--- config.mk ---
export PLATFORM = asap7
export DESIGN_NAME = fc_seq_ctrl
export DESIGN_NICKNAME = d
export VERILOG_FILES = /design/src/rtl/fc_pkg.sv /design/src/rtl/fc_seq_ctrl_vad_decide.sv /design/src/rtl/fc_seq_ctrl.sv
export SDC_FILE = /design/constraint.sdc
export NUM_CORES = 1
export LEC_CHECK = 0
export BUFFER_PORTS_ARGS = -buffer_cell BUFx2_ASAP7_75t_R
export CAP_MARGIN = 20
export CORE_MARGIN = 1
export CORE_UTILIZATION = 36
export CORNER = TC
export CTS_CLUSTER_SIZE = 30
export DETAILED_ROUTE_END_ITERATION = 10
export PLACE_DENSITY = 0.63
export SYNTH_ARGS = -nofsm -noshare
export SYNTH_HDL_FRONTEND = slang
export SYNTH_SLANG_ARGS = --single-unit
--- constraint.sdc ---
# times in ps, capacitances in fF
create_clock -name clk -period 1242 [get_ports clk]
set_input_delay 372.6 -clock clk [delete_from_list [all_inputs] [get_ports clk]]
set_output_delay 372.6 -clock clk [all_outputs]
set_load 3 [all_outputs]
--- src/rtl/fc_pkg.sv ---
// Shared constants and state encoding for the fully-connected layer sequencer.
package fc_pkg;
    localparam int unsigned N_STEP = 36;
    localparam int unsigned N_LANE = 3;
    localparam int unsigned ACC_W  = 10;
    localparam int unsigned ADDR_W = 6;
    localparam int unsigned FEAT_W = 2 * N_LANE;

    typedef enum logic [2:0] {
        IDLE,
        CLR,
        RUN,
        FLUSH,
        SETTLE,
        OUT
    } fc_state_t;
endpackage

--- src/rtl/fc_seq_ctrl_vad_decide.sv ---
// Combinational VAD score (acc1 - acc0, one guard bit) and strict threshold compare.
module vad_decide #(
    parameter int unsigned ACC_W  = fc_pkg::ACC_W,
    parameter int          THRESH = 0
) (
    input  logic signed [ACC_W-1:0] i_acc0,
    input  logic signed [ACC_W-1:0] i_acc1,
    output logic signed [ACC_W:0]   o_score,
    output logic                    o_vad_flag
);
    localparam logic signed [ACC_W:0] TH = (ACC_W+1)'(THRESH);

    assign o_score    = (ACC_W+1)'(i_acc1) - (ACC_W+1)'(i_acc0);
    assign o_vad_flag = (o_score > TH);
endmodule

--- src/rtl/fc_seq_ctrl.sv ---
// Frame sequencer: clears the MAC, streams N_STEP feature words into it,
// then captures the VAD score/flag and offers it on a valid/ready port.
module fc_seq_ctrl #(
    parameter int unsigned N_STEP = fc_pkg::N_STEP,
    parameter int unsigned ADDR_W = fc_pkg::ADDR_W,
    parameter int unsigned ACC_W  = fc_pkg::ACC_W,
    parameter int          THRESH = 0
) (
    input  logic                         clk,
    input  logic                         rst,
    input  logic                         start,
    input  logic                         abort,
    output logic                         busy,
    output logic                         feat_rd_en,
    output logic [ADDR_W-1:0]            feat_addr,
    input  logic [fc_pkg::FEAT_W-1:0]    feat_data,
    output logic                         mac_clr,
    output logic                         mac_en,
    output logic [fc_pkg::FEAT_W-1:0]    mac_in,
    output logic [ADDR_W-1:0]            step_idx,
    input  logic signed [ACC_W-1:0]      acc0,
    input  logic signed [ACC_W-1:0]      acc1,
    output logic                         res_valid,
    input  logic                         res_ready,
    output logic signed [ACC_W:0]        score,
    output logic                         vad_flag
);
    import fc_pkg::*;

    fc_state_t               r_state;
    fc_state_t               w_state_nxt;
    logic [ADDR_W-1:0]       w_addr_nxt;
    logic                    w_capture;
    logic                    w_abort;
    logic                    w_last;
    logic signed [ACC_W:0]   w_score;
    logic                    w_vad_flag;

    logic                    r_busy;
    logic                    r_feat_rd_en;
    logic [ADDR_W-1:0]       r_feat_addr;
    logic                    r_mac_clr;
    logic                    r_mac_en;
    logic [ADDR_W-1:0]       r_step_idx;
    logic                    r_res_valid;
    logic signed [ACC_W:0]   r_score;
    logic                    r_vad_flag;

    assign w_abort = abort && (r_state != IDLE);
    assign w_last  = (r_feat_addr == ADDR_W'(N_STEP - 1));

    vad_decide #(
        .ACC_W  (ACC_W),
        .THRESH (THRESH)
    ) u_vad_decide (
        .i_acc0     (acc0),
        .i_acc1     (acc1),
        .o_score    (w_score),
        .o_vad_flag (w_vad_flag)
    );

    always_ff @(posedge clk or posedge rst) begin
        if (rst) begin
            r_state <= IDLE;
        end else begin
            r_state <= w_state_nxt;
        end
    end

    always_comb begin
        w_state_nxt = r_state;
        w_addr_nxt  = r_feat_addr;
        w_capture   = 1'b0;
        case (r_state)
            IDLE:   if (start) w_state_nxt = CLR;
            CLR: begin
                w_state_nxt = RUN;
                w_addr_nxt  = '0;
            end
            RUN: begin
                if (w_last) w_state_nxt = FLUSH;
                else        w_addr_nxt  = r_feat_addr + ADDR_W'(1);
            end
            FLUSH:  w_state_nxt = SETTLE;
            SETTLE: begin
                w_state_nxt = OUT;
                w_capture   = 1'b1;
            end
            OUT:    if (res_ready) w_state_nxt = IDLE;
            default: w_state_nxt = IDLE;
        endcase
        // Abort wins over every other transition and suppresses the capture.
        if (w_abort) begin
            w_state_nxt = IDLE;
            w_capture   = 1'b0;
        end
    end

    // Outputs registered from the next state; the read pipeline lags one cycle.
    always_ff @(posedge clk or posedge rst) begin
        if (rst) begin
            r_busy       <= 1'b0;
            r_feat_rd_en <= 1'b0;
            r_feat_addr  <= '0;
            r_mac_clr    <= 1'b0;
            r_mac_en     <= 1'b0;
            r_step_idx   <= '0;
            r_res_valid  <= 1'b0;
            r_score      <= '0;
            r_vad_flag   <= 1'b0;
        end else begin
            r_busy       <= (w_state_nxt != IDLE);
            r_feat_rd_en <= (w_state_nxt == RUN);
            r_feat_addr  <= w_addr_nxt;
            r_mac_clr    <= (w_state_nxt == CLR);
            r_mac_en     <= r_feat_rd_en && !w_abort;
            r_step_idx   <= r_feat_addr;
            r_res_valid  <= (w_state_nxt == OUT);
            if (w_capture) begin
                r_score    <= w_score;
                r_vad_flag <= w_vad_flag;
            end
        end
    end

    assign busy       = r_busy;
    assign feat_rd_en = r_feat_rd_en;
    assign feat_addr  = r_feat_addr;
    assign mac_clr    = r_mac_clr;
    assign mac_en     = r_mac_en;
    // Buffer read data arrives in the mac_en cycle; gate it so idle cycles read as zero.
    assign mac_in     = r_mac_en ? feat_data : '0;
    assign step_idx   = r_step_idx;
    assign res_valid  = r_res_valid;
    assign score      = r_score;
    assign vad_flag   = r_vad_flag;
endmodule

==> results.cfg, run 1 <==
[setup_path]
cp.arrival_ps = 429
end_kind = output port
startpoint_type = input port
cp_max_fo = 1
required_ps = 869
critical_path_class = in -> out
reg2regPathDepth = 5

[power]
p_comb_share_pct = 52.3
leakagePower_nw = 26.5
swShare_pct = 39.7
peakVddDrop_mv = 0.671
p_clk_share_pct = 14.3
seqPwrFrac_pct = 33.3
p_switching_mw = 0.0533
power_density_nw_per_um2 = 3470
internal_power_mw = 0.0809

[final_layout]
drive_above_1_share_pct = 41.6
area_growth_pct = 28.6
fin_util_pct = 47.9
nFillCells = 489
nets = 364
diodes = 0

[clock_tree]
clk_latency_ps = 52
clkSinkCount = 32
cts-root-buf = BUFx2
post_cts_resized = 0
cts_buffer_depth = 2
cts_max_level = 2
clkTransAtPathRegs_ps = 32
postCtsSetupBuffers = 0
cts_tree = done
numCtsBuffers = 5
hold_buffers = 0

[sta]
setup_violations = 0
fin_tns_setup_ps = 0
finalHoldViolations = 0
maxSlewHeadroom_pct = 62.2
worst_pin_slew_ps = 121
period_share_pct = 64.5
grt_setup_unrepaired = no
drv_slew = 0
fmax_ghz = 1.25
fin_crit_ps = 802
fin_skew_ps = 4.75

[yosys]
async_flop_share_pct = 100
yosysMostFrequentCell = INVx1
yosys.area.top_type = DFFASRHQNx1
synth_commonest_cells = 51 x INVx1, 32 x DFFASRHQNx1, 20 x AND2x2, 14 x AO21x1
yosysTopAreaCellShare_pct = 40.3
syn-instance-count = 229
ys_warn_count = 1
syn_area_per_cell_sq_um = 0.131
ys_seq_area_share_pct = 40.3
ys_ff_latch = 32
synthFlopType = DFFASRHQNx1
synthTopCellsByArea = DFFASRHQNx1 40%, INVx1 7.4%, AND2x2 5.8%, XNOR2x2 4.8%, AO21x1 4.1%
ys_types = 35
syn_area_sq_um = 30.1

[route]
drc = 0
vias = 2235
dr.pass1.iters = 2
drtAntennaViolNets = 0
detail_route.iter0.violations = 22
wl_per_cell_um = 1.43
finalWirelength_um = 570
vias_per_cell = 5.62

[floorplan]
core-area_sq_um = 80.8
die_w_um = 11.1
pin_count = 66
start_util_pct = 37.2
rows = 33
die_area_sq_um = 124
die_y_um = 11.1

[place]
place.gp.congestion = 0.521
io_buffers = 65
hpwl_um = 472

[flow_run]
max-cap-violations = 0

[grt]
grt_max_degree = 33
grtUsageTotal_pct = 5.75
grt_overflow = 0
grt_pass1_vias = 2149
grt_pass1_wl_um = 941

[worst_hold_path]
min_path_type = reg -> reg
min_path_cells = 1

[outcome]
outcome = finished, final reports clean
-- power by group through the flow --
stage / combinational [mW] / sequential (mW) / clock [mW]
after floorplan: 0.0534 / 0.0448 / 0
after global placement: 0.0705 / 0.0455 / 0
after detailed placement: 0.0707 / 0.0457 / 0
after CTS: 0.0709 / 0.0448 / 0.0196
after global routing: 0.0738 / 0.0454 / 0.0203
final: 0.0702 / 0.0447 / 0.0193
-- per-layer routing --
layer	routed length [um]	vias up	GRT usage [%]
M1	-	913	-
M2	218	1204	12.3
M3	276	94	11.4
M4	54	24	2.19
M5	20	0	2.17
M6	0	0	0
M7	0	-	0
-- through the flow --
stage / instances / worst slack (ps) / hold WS, ps / instance area, sq um / power, mW
after floorplan: 260 / 475 / 56.0 / 31.4 / 0.0982
final: 398 / 440 / 56.2 / 38.7 / 0.134
after global routing: 398 / 439 / 57.2 / 38.7 / 0.139
after CTS: 398 / 440 / 57.2 / 38.7 / 0.135
after global placement: 390 / 422 / 58.6 / 38.0 / 0.116
after detailed placement: 390 / 421 / 59.1 / 38.0 / 0.116
-- cell families after synthesis --
kind of cell               share of synthesized area, %
AOI/OAI and AO/OA                                  19.1
xor gates and xnor gates                           7.46
adders and majority gates                          3.10
buffers and inverters                              8.58
DFF                                                40.3
other                                             0.145
and+or+nand+nor                                    21.3
-- final cells by class --
class	count	area [sq um]	area share (%)
clock inverters	2	0.160	0.414
tie cells	32	1.40	3.62
clock buffers	6	0.569	1.47
well taps	66	1.92	4.97
repair buffers	66	4.83	12.5
multi-input cells	141	15.3	39.6
flip-flops and latches	32	12.1	31.3
inverters	53	2.36	6.10
-- worst paths after layout --
check,from,end,slack (ps)
hold reg to reg,feat_rd_en$_DFF_PP0_,mac_en$_DFF_PP0_,56
hold / removal,feat_rd_en$_DFF_PP0_,mac_en$_DFF_PP0_,56
min in group asynchronous,rst,step_idx[5]$_DFF_PP0_,351
setup / recovery,feat_data[1],mac_in[1],440
max in group asynchronous,rst,feat_addr[1]$_DFFE_PP0P_,865
setup reg to reg,r_state[0]$_DFF_PP0_,vad_flag$_DFFE_PP0P_,934
-- critical path, cell delays in order --
cell	delay [ps]
BUFx2	15
AND2x2	18
BUFx2	23
-- flip-flops by register name, summed over array words and instances (netlist names) --
register and flops:
score 11, feat_addr 6, step_idx 6, r_state 3, busy 1, feat_rd_en 1
mac_clr 1, mac_en 1, res_valid 1, vad_flag 1
-- placed cells by master (no fill, tap or decap), types with 4 or more instances in the layout --
cell,netlist,routed
OA21x2,11,11
DFFASRHQNx1,32,32
XOR2x2,5,5
AND3x1,9,9
INVx1,51,51
AND2x2,20,20
AO21x1,14,14
NOR2x1,5,5
OR3x1,12,12
XNOR2x2,9,9
TIEHIx1,1,32
NAND2x1,12,12
BUFx2,1,70
AO22x1,6,6
OR2x2,6,6
MAJx2,4,4
No activity file was read; power rests on OpenSTA's default activity.
==> run 2: changes to the inputs <==
==> constraint.sdc (replaced) <==
# times in ps, capacitances in fF
create_clock -name clk -period 830 [get_ports clk]
set_input_delay 249 -clock clk [delete_from_list [all_inputs] [get_ports clk]]
set_output_delay 249 -clock clk [all_outputs]
set_load 3 [all_outputs]
==> run 2 against run 1 <==
Combinational power rose by 50%. Sequential share of layout area barely moved. Setup slack got worse by 240 ps. Clock-buffer cell count rose by 1. Via count rose by 0.54%. Cell area barely moved. Power rose by 48%.
==> results.cfg, run 2 (synthesized netlist as in run 1, its figures left out) <==
[route]
vias_per_cell = 5.65
drc = 0
dr.pass1.iters = 3
wl_per_cell_um = 1.43
finalWirelength_um = 570
detail_route.iter0.violations = 45
vias = 2247
drtAntennaViolNets = 0

[grt]
grtUsageTotal_pct = 5.78
top_usage_layer = M3
grt_use_m3_pct = 11.9
grt_pass1_wl_um = 934
grt_util_m4_pct = 2.22
use_m2_pct = 11.9
grt_overflow = 0
grt_pass1_vias = 2148
grt_max_degree = 33

[place]
place.gp.congestion = 0.526
place_inst = 390
placed_cell_area_sq_um = 38.0
io_buffers = 65
hpwl_um = 476

[floorplan]
rows = 33
core-area_sq_um = 80.8
die_y_um = 11.1
start_util_pct = 37.2
die_area_sq_um = 124
pin_count = 66
die_w_um = 11.1

[clock_tree]
cts_max_level = 2
clkTransAtPathRegs_ps = 30
hold_buffers = 0
postCtsSetupBuffers = 0
clk_latency_ps = 51
clkSinkCount = 32
cts_buffer_depth = 2
numCtsBuffers = 5
post_cts_resized = 0
cts_tree = done
cts-root-buf = BUFx2

[sta]
grt_setup_unrepaired = no
fmax_ghz = 1.60
maxSlewHeadroom_pct = 61.3
fin_tns_setup_ps = 0
setup_violations = 0
fin_skew_ps = 4.59
finalHoldViolations = 0
drv_slew = 0
period_share_pct = 75.3
fin_crit_ps = 625
worst_pin_slew_ps = 124

[final_layout]
final_common_cell = BUFx2
fin_cells = 398
nFillCells = 452
diodes = 0
layout_common_cells = 71 x BUFx2, 51 x INVx1, 32 x DFFASRHQNx1, 32 x TIEHIx1, 20 x AND2x2
area_growth_pct = 28.5
fin_util_pct = 47.9
nets = 364
largest_reg_flops = 11
final_area_sq_um = 38.7
drive_above_1_share_pct = 41.6

[setup_path]
path_cells = BUFx2 -> INVx1 -> AO22x1 -> AO221x1 -> AO21x1 -> OA211x2 -> MAJx2 -> MAJx2 -> FAx1 -> OR4x1 -> OR3x1 -> OR5x1 -> AO22x2
cp_max_fo = 5
max_stage_delay_ps = 51
cp.arrival_ps = 672
end_kind = flop
startpoint_type = input port
critical_path_class = in -> reg
slowest_stage = FAx1
crit_top_cell = MAJx2
required_ps = 877

[power]
power_density_nw_per_um2 = 5150
leakagePower_nw = 26.4
peakVddDrop_mv = 1.21

[worst_hold_path]
min_path_type = reg -> reg

[outcome]
outcome = finished, final reports clean

[flow_run]
max-cap-violations = 0
==> run 2: changes by cell type in the layout (fill, tap and decap cells not counted) <==
cell / previous run / this run
BUFx8: 0 / 1
BUFx2: 70 / 71
BUFx10: 1 / 0
INVx3: 2 / 1
==> run 2: worst max-delay path: cells and delay by family <==
kind	cells	cell delay, ps
AO/OA/AOI/OAI	5	161
AND/OR/NAND/NOR	3	117
adder cells (fa/ha/maj)	3	109
buffers and inverters	2	34
==> run 2: stage by stage <==
step                      setup slack (ps)  hold WS, ps  power (mW)
final                                  205         56.9       0.199
after global routing                   195         58.1       0.208
after CTS                              205         56.0       0.201
after detailed placement               148         60.0       0.174
after global placement                 157         58.8       0.174
after floorplan                        191         56.0       0.147
==> run 2: final cells by class <==
| type | instances | area [sq um] | share of cell area (%) |
|---|---|---|---|
| clock inverters | 1 | 0.0875 | 0.226 |
| clock buffers | 7 | 0.612 | 1.58 |
| inverters | 53 | 2.36 | 6.11 |
| multi-input cells | 141 | 15.3 | 39.7 |
| well taps | 66 | 1.92 | 4.98 |
| tie cells | 32 | 1.40 | 3.62 |
| flip-flops and latches | 32 | 12.1 | 31.4 |
| repair buffers | 66 | 4.83 | 12.5 |
==> run 2: worst paths after layout <==
check | from | endpoint | slack (ps) | cells after the start
setup / recovery | acc1[4] | vad_flag$_DFFE_PP0P_ | 205 | 13
hold / removal | feat_addr[4]$_DFFE_PP0P_ | step_idx[4]$_DFF_PP0_ | 57 | 1
setup reg to reg | r_state[0]$_DFF_PP0_ | score[10]$_DFFE_PP0P_ | 523 | 5
hold reg to reg | feat_addr[4]$_DFFE_PP0P_ | step_idx[4]$_DFF_PP0_ | 57 | 1
max in group asynchronous | rst | feat_rd_en$_DFF_PP0_ | 571 | 3
min in group asynchronous | rst | step_idx[5]$_DFF_PP0_ | 227 | 3
==> run 2: report_power, final <==
part / internal (mW) / switching, mW
clock: 0.0119 / 0.0156
combinational: 0.0508 / 0.0542
sequential: 0.0580 / 0.00868
==> run 2: layer usage <==
layer  vias to the layer above  routed length, um
M1                         913                  -
M2                        1193                203
M3                         116                282
M4                          25                 63
M5                           0                 21
M6                           0                  0
M7                           -                  0
==> run 3: changes to the inputs <==
==> constraint.sdc (replaced) <==
# times in ps, capacitances in fF
create_clock -name clk -period 599 [get_ports clk]
set_input_delay 179.7 -clock clk [delete_from_list [all_inputs] [get_ports clk]]
set_output_delay 179.7 -clock clk [all_outputs]
set_load 3 [all_outputs]
==> run 3 against run 2 <==
Clock-buffer cell count rose by 1. Largest power group unchanged. Via count increased by 0.31%. Global-route usage down 0.11 points. Sequential cell count unchanged. Critical path depth stayed put. Die area unchanged. Power is 38% higher.
==> results.cfg, run 3 (synthesized netlist as in run 1, its figures left out) <==
[outcome]
outcome = finished, final reports clean

[clock_tree]
clk_latency_ps = 49
postCtsSetupBuffers = 0
cts-root-buf = BUFx2
cts_tree = done
hold_buffers = 0
numCtsBuffers = 5
cts_buffer_depth = 2
cts_max_level = 2
post_cts_resized = 0
clkSinkCount = 32
clkTransAtPathRegs_ps = 29

[route]
m4_length_um = 62
vias = 2254
drc = 0
vias_per_cell = 5.58
wl_m3_um = 280
finalWirelength_um = 572
dr.pass1.iters = 2
detail_route.iter0.violations = 47
drtAntennaViolNets = 0
wl_per_cell_um = 1.42
wl_m2_um = 211

[sta]
final.setup.worst_slack_ps = 49.6
setup_violations = 0
fmax_ghz = 1.82
grt_setup_unrepaired = no
period_share_pct = 91.7
worst_pin_slew_ps = 122
finalHoldWorstSlack_ps = 57.5
fin_tns_setup_ps = 0
maxSlewHeadroom_pct = 61.8
fin_crit_ps = 549
drv_slew = 0
finalHoldViolations = 0
fin_skew_ps = 4.26

[power]
power_density_nw_per_um2 = 7030
peakVddDrop_mv = 1.74
leakagePower_nw = 27.0
total_power_mw = 0.276

[grt]
grt_max_degree = 33
grtUsageTotal_pct = 5.67
grt_pass1_vias = 2085
grt_overflow = 0
grt_pass1_wl_um = 921

[floorplan]
die_w_um = 11.1
rows = 33
die_y_um = 11.1
die_area_sq_um = 124
core-area_sq_um = 80.8
start_util_pct = 37.2
pin_count = 66

[setup_path]
cp_max_fo = 4
cp.arrival_ps = 592
required_ps = 642
rr_startpoint = r_state[1]$_DFF_PP0_
reg2regPathDepth = 5
critPathLaunch = acc1[2]
startpoint_type = input port
end_kind = flop
critical_path_class = in -> reg

[final_layout]
largest_reg_flops = 11
diodes = 0
fin_util_pct = 48.5
layout_common_cells = 72 x BUFx2, 51 x INVx1, 32 x DFFASRHQNx1, 32 x TIEHIx1, 20 x AND2x2
multi_input_area_sq_um = 15.3
drive_above_1_share_pct = 42.6
seq_area_sq_um = 12.1
area_growth_pct = 30.2
nFillCells = 472
final_common_cell = BUFx2
nets = 370

[place]
place.gp.congestion = 0.536
hpwl_um = 491
io_buffers = 65
post-place-ws_ps = -4.17

[worst_hold_path]
min_path_cells = 1
hold_start = feat_rd_en$_DFF_PP0_
min_path_type = reg -> reg

[flow_run]
max-cap-violations = 0
-- run 3: cell count changes in the layout (fill, tap and decap cells not counted) --
cell / delta
BUFx2: +1
BUFx3: +6
INVx4: -1
-- run 3: metal layers --
| metal | part of all wire, % | global-route usage [%] | vias up |
|---|---|---|---|
| M7 | 0 | 0 | - |
| M6 | 0 | 0 | 0 |
| M5 | 3.1 | 1.90 | 0 |
| M4 | 11 | 2.32 | 23 |
| M3 | 49 | 11.6 | 131 |
| M2 | 37 | 11.8 | 1175 |
| M1 | - | - | 925 |
-- run 3: power breakdown --
part | internal [mW] | switching (mW) | leakage [nW] | total (mW)
clock | 0.0173 | 0.0194 | 0.716 | 0.0367
sequential | 0.0804 | 0.0122 | 5.11 | 0.0926
combinational | 0.0713 | 0.0750 | 21.2 | 0.146
-- run 3: path summary, 6_finish.rpt --
kind	end	slack, ps
setup / recovery	vad_flag$_DFFE_PP0P_	50
hold / removal	mac_en$_DFF_PP0_	57
setup reg to reg	vad_flag$_DFFE_PP0P_	289
hold reg to reg	mac_en$_DFF_PP0_	57
max in group asynchronous	score[0]$_DFFE_PP0P_	407
min in group asynchronous	mac_en$_DFF_PP0_	157
-- run 3: critical path, cell delays in order --
cell	delay, ps
BUFx2	15
INVx1	15
AO22x1	29
AO221x1	41
AO21x1	26
OA211x2	35
MAJx2	29
MAJx2	29
FAx1	49
OR4x1	41
OR3x1	29
OR5x1	46
AO22x2	26
-- run 3: through the flow --
| stage | std cells | cell area, sq um |
|---|---|---|
| after detailed placement | 396 | 38.5 |
| final | 404 | 39.2 |
| after CTS | 404 | 39.2 |
| after global placement | 396 | 38.5 |
| after floorplan | 260 | 31.4 |
| after global routing | 404 | 39.2 |
-- run 3: final cells by class --
cell class	count	area share (%)
inverter	53	6.03
clock buffer	8	1.75
tie	32	3.57
sequential	32	31.0
tap	66	4.91
timing repair buffer	72	13.7
multi-input combinational	141	39.1
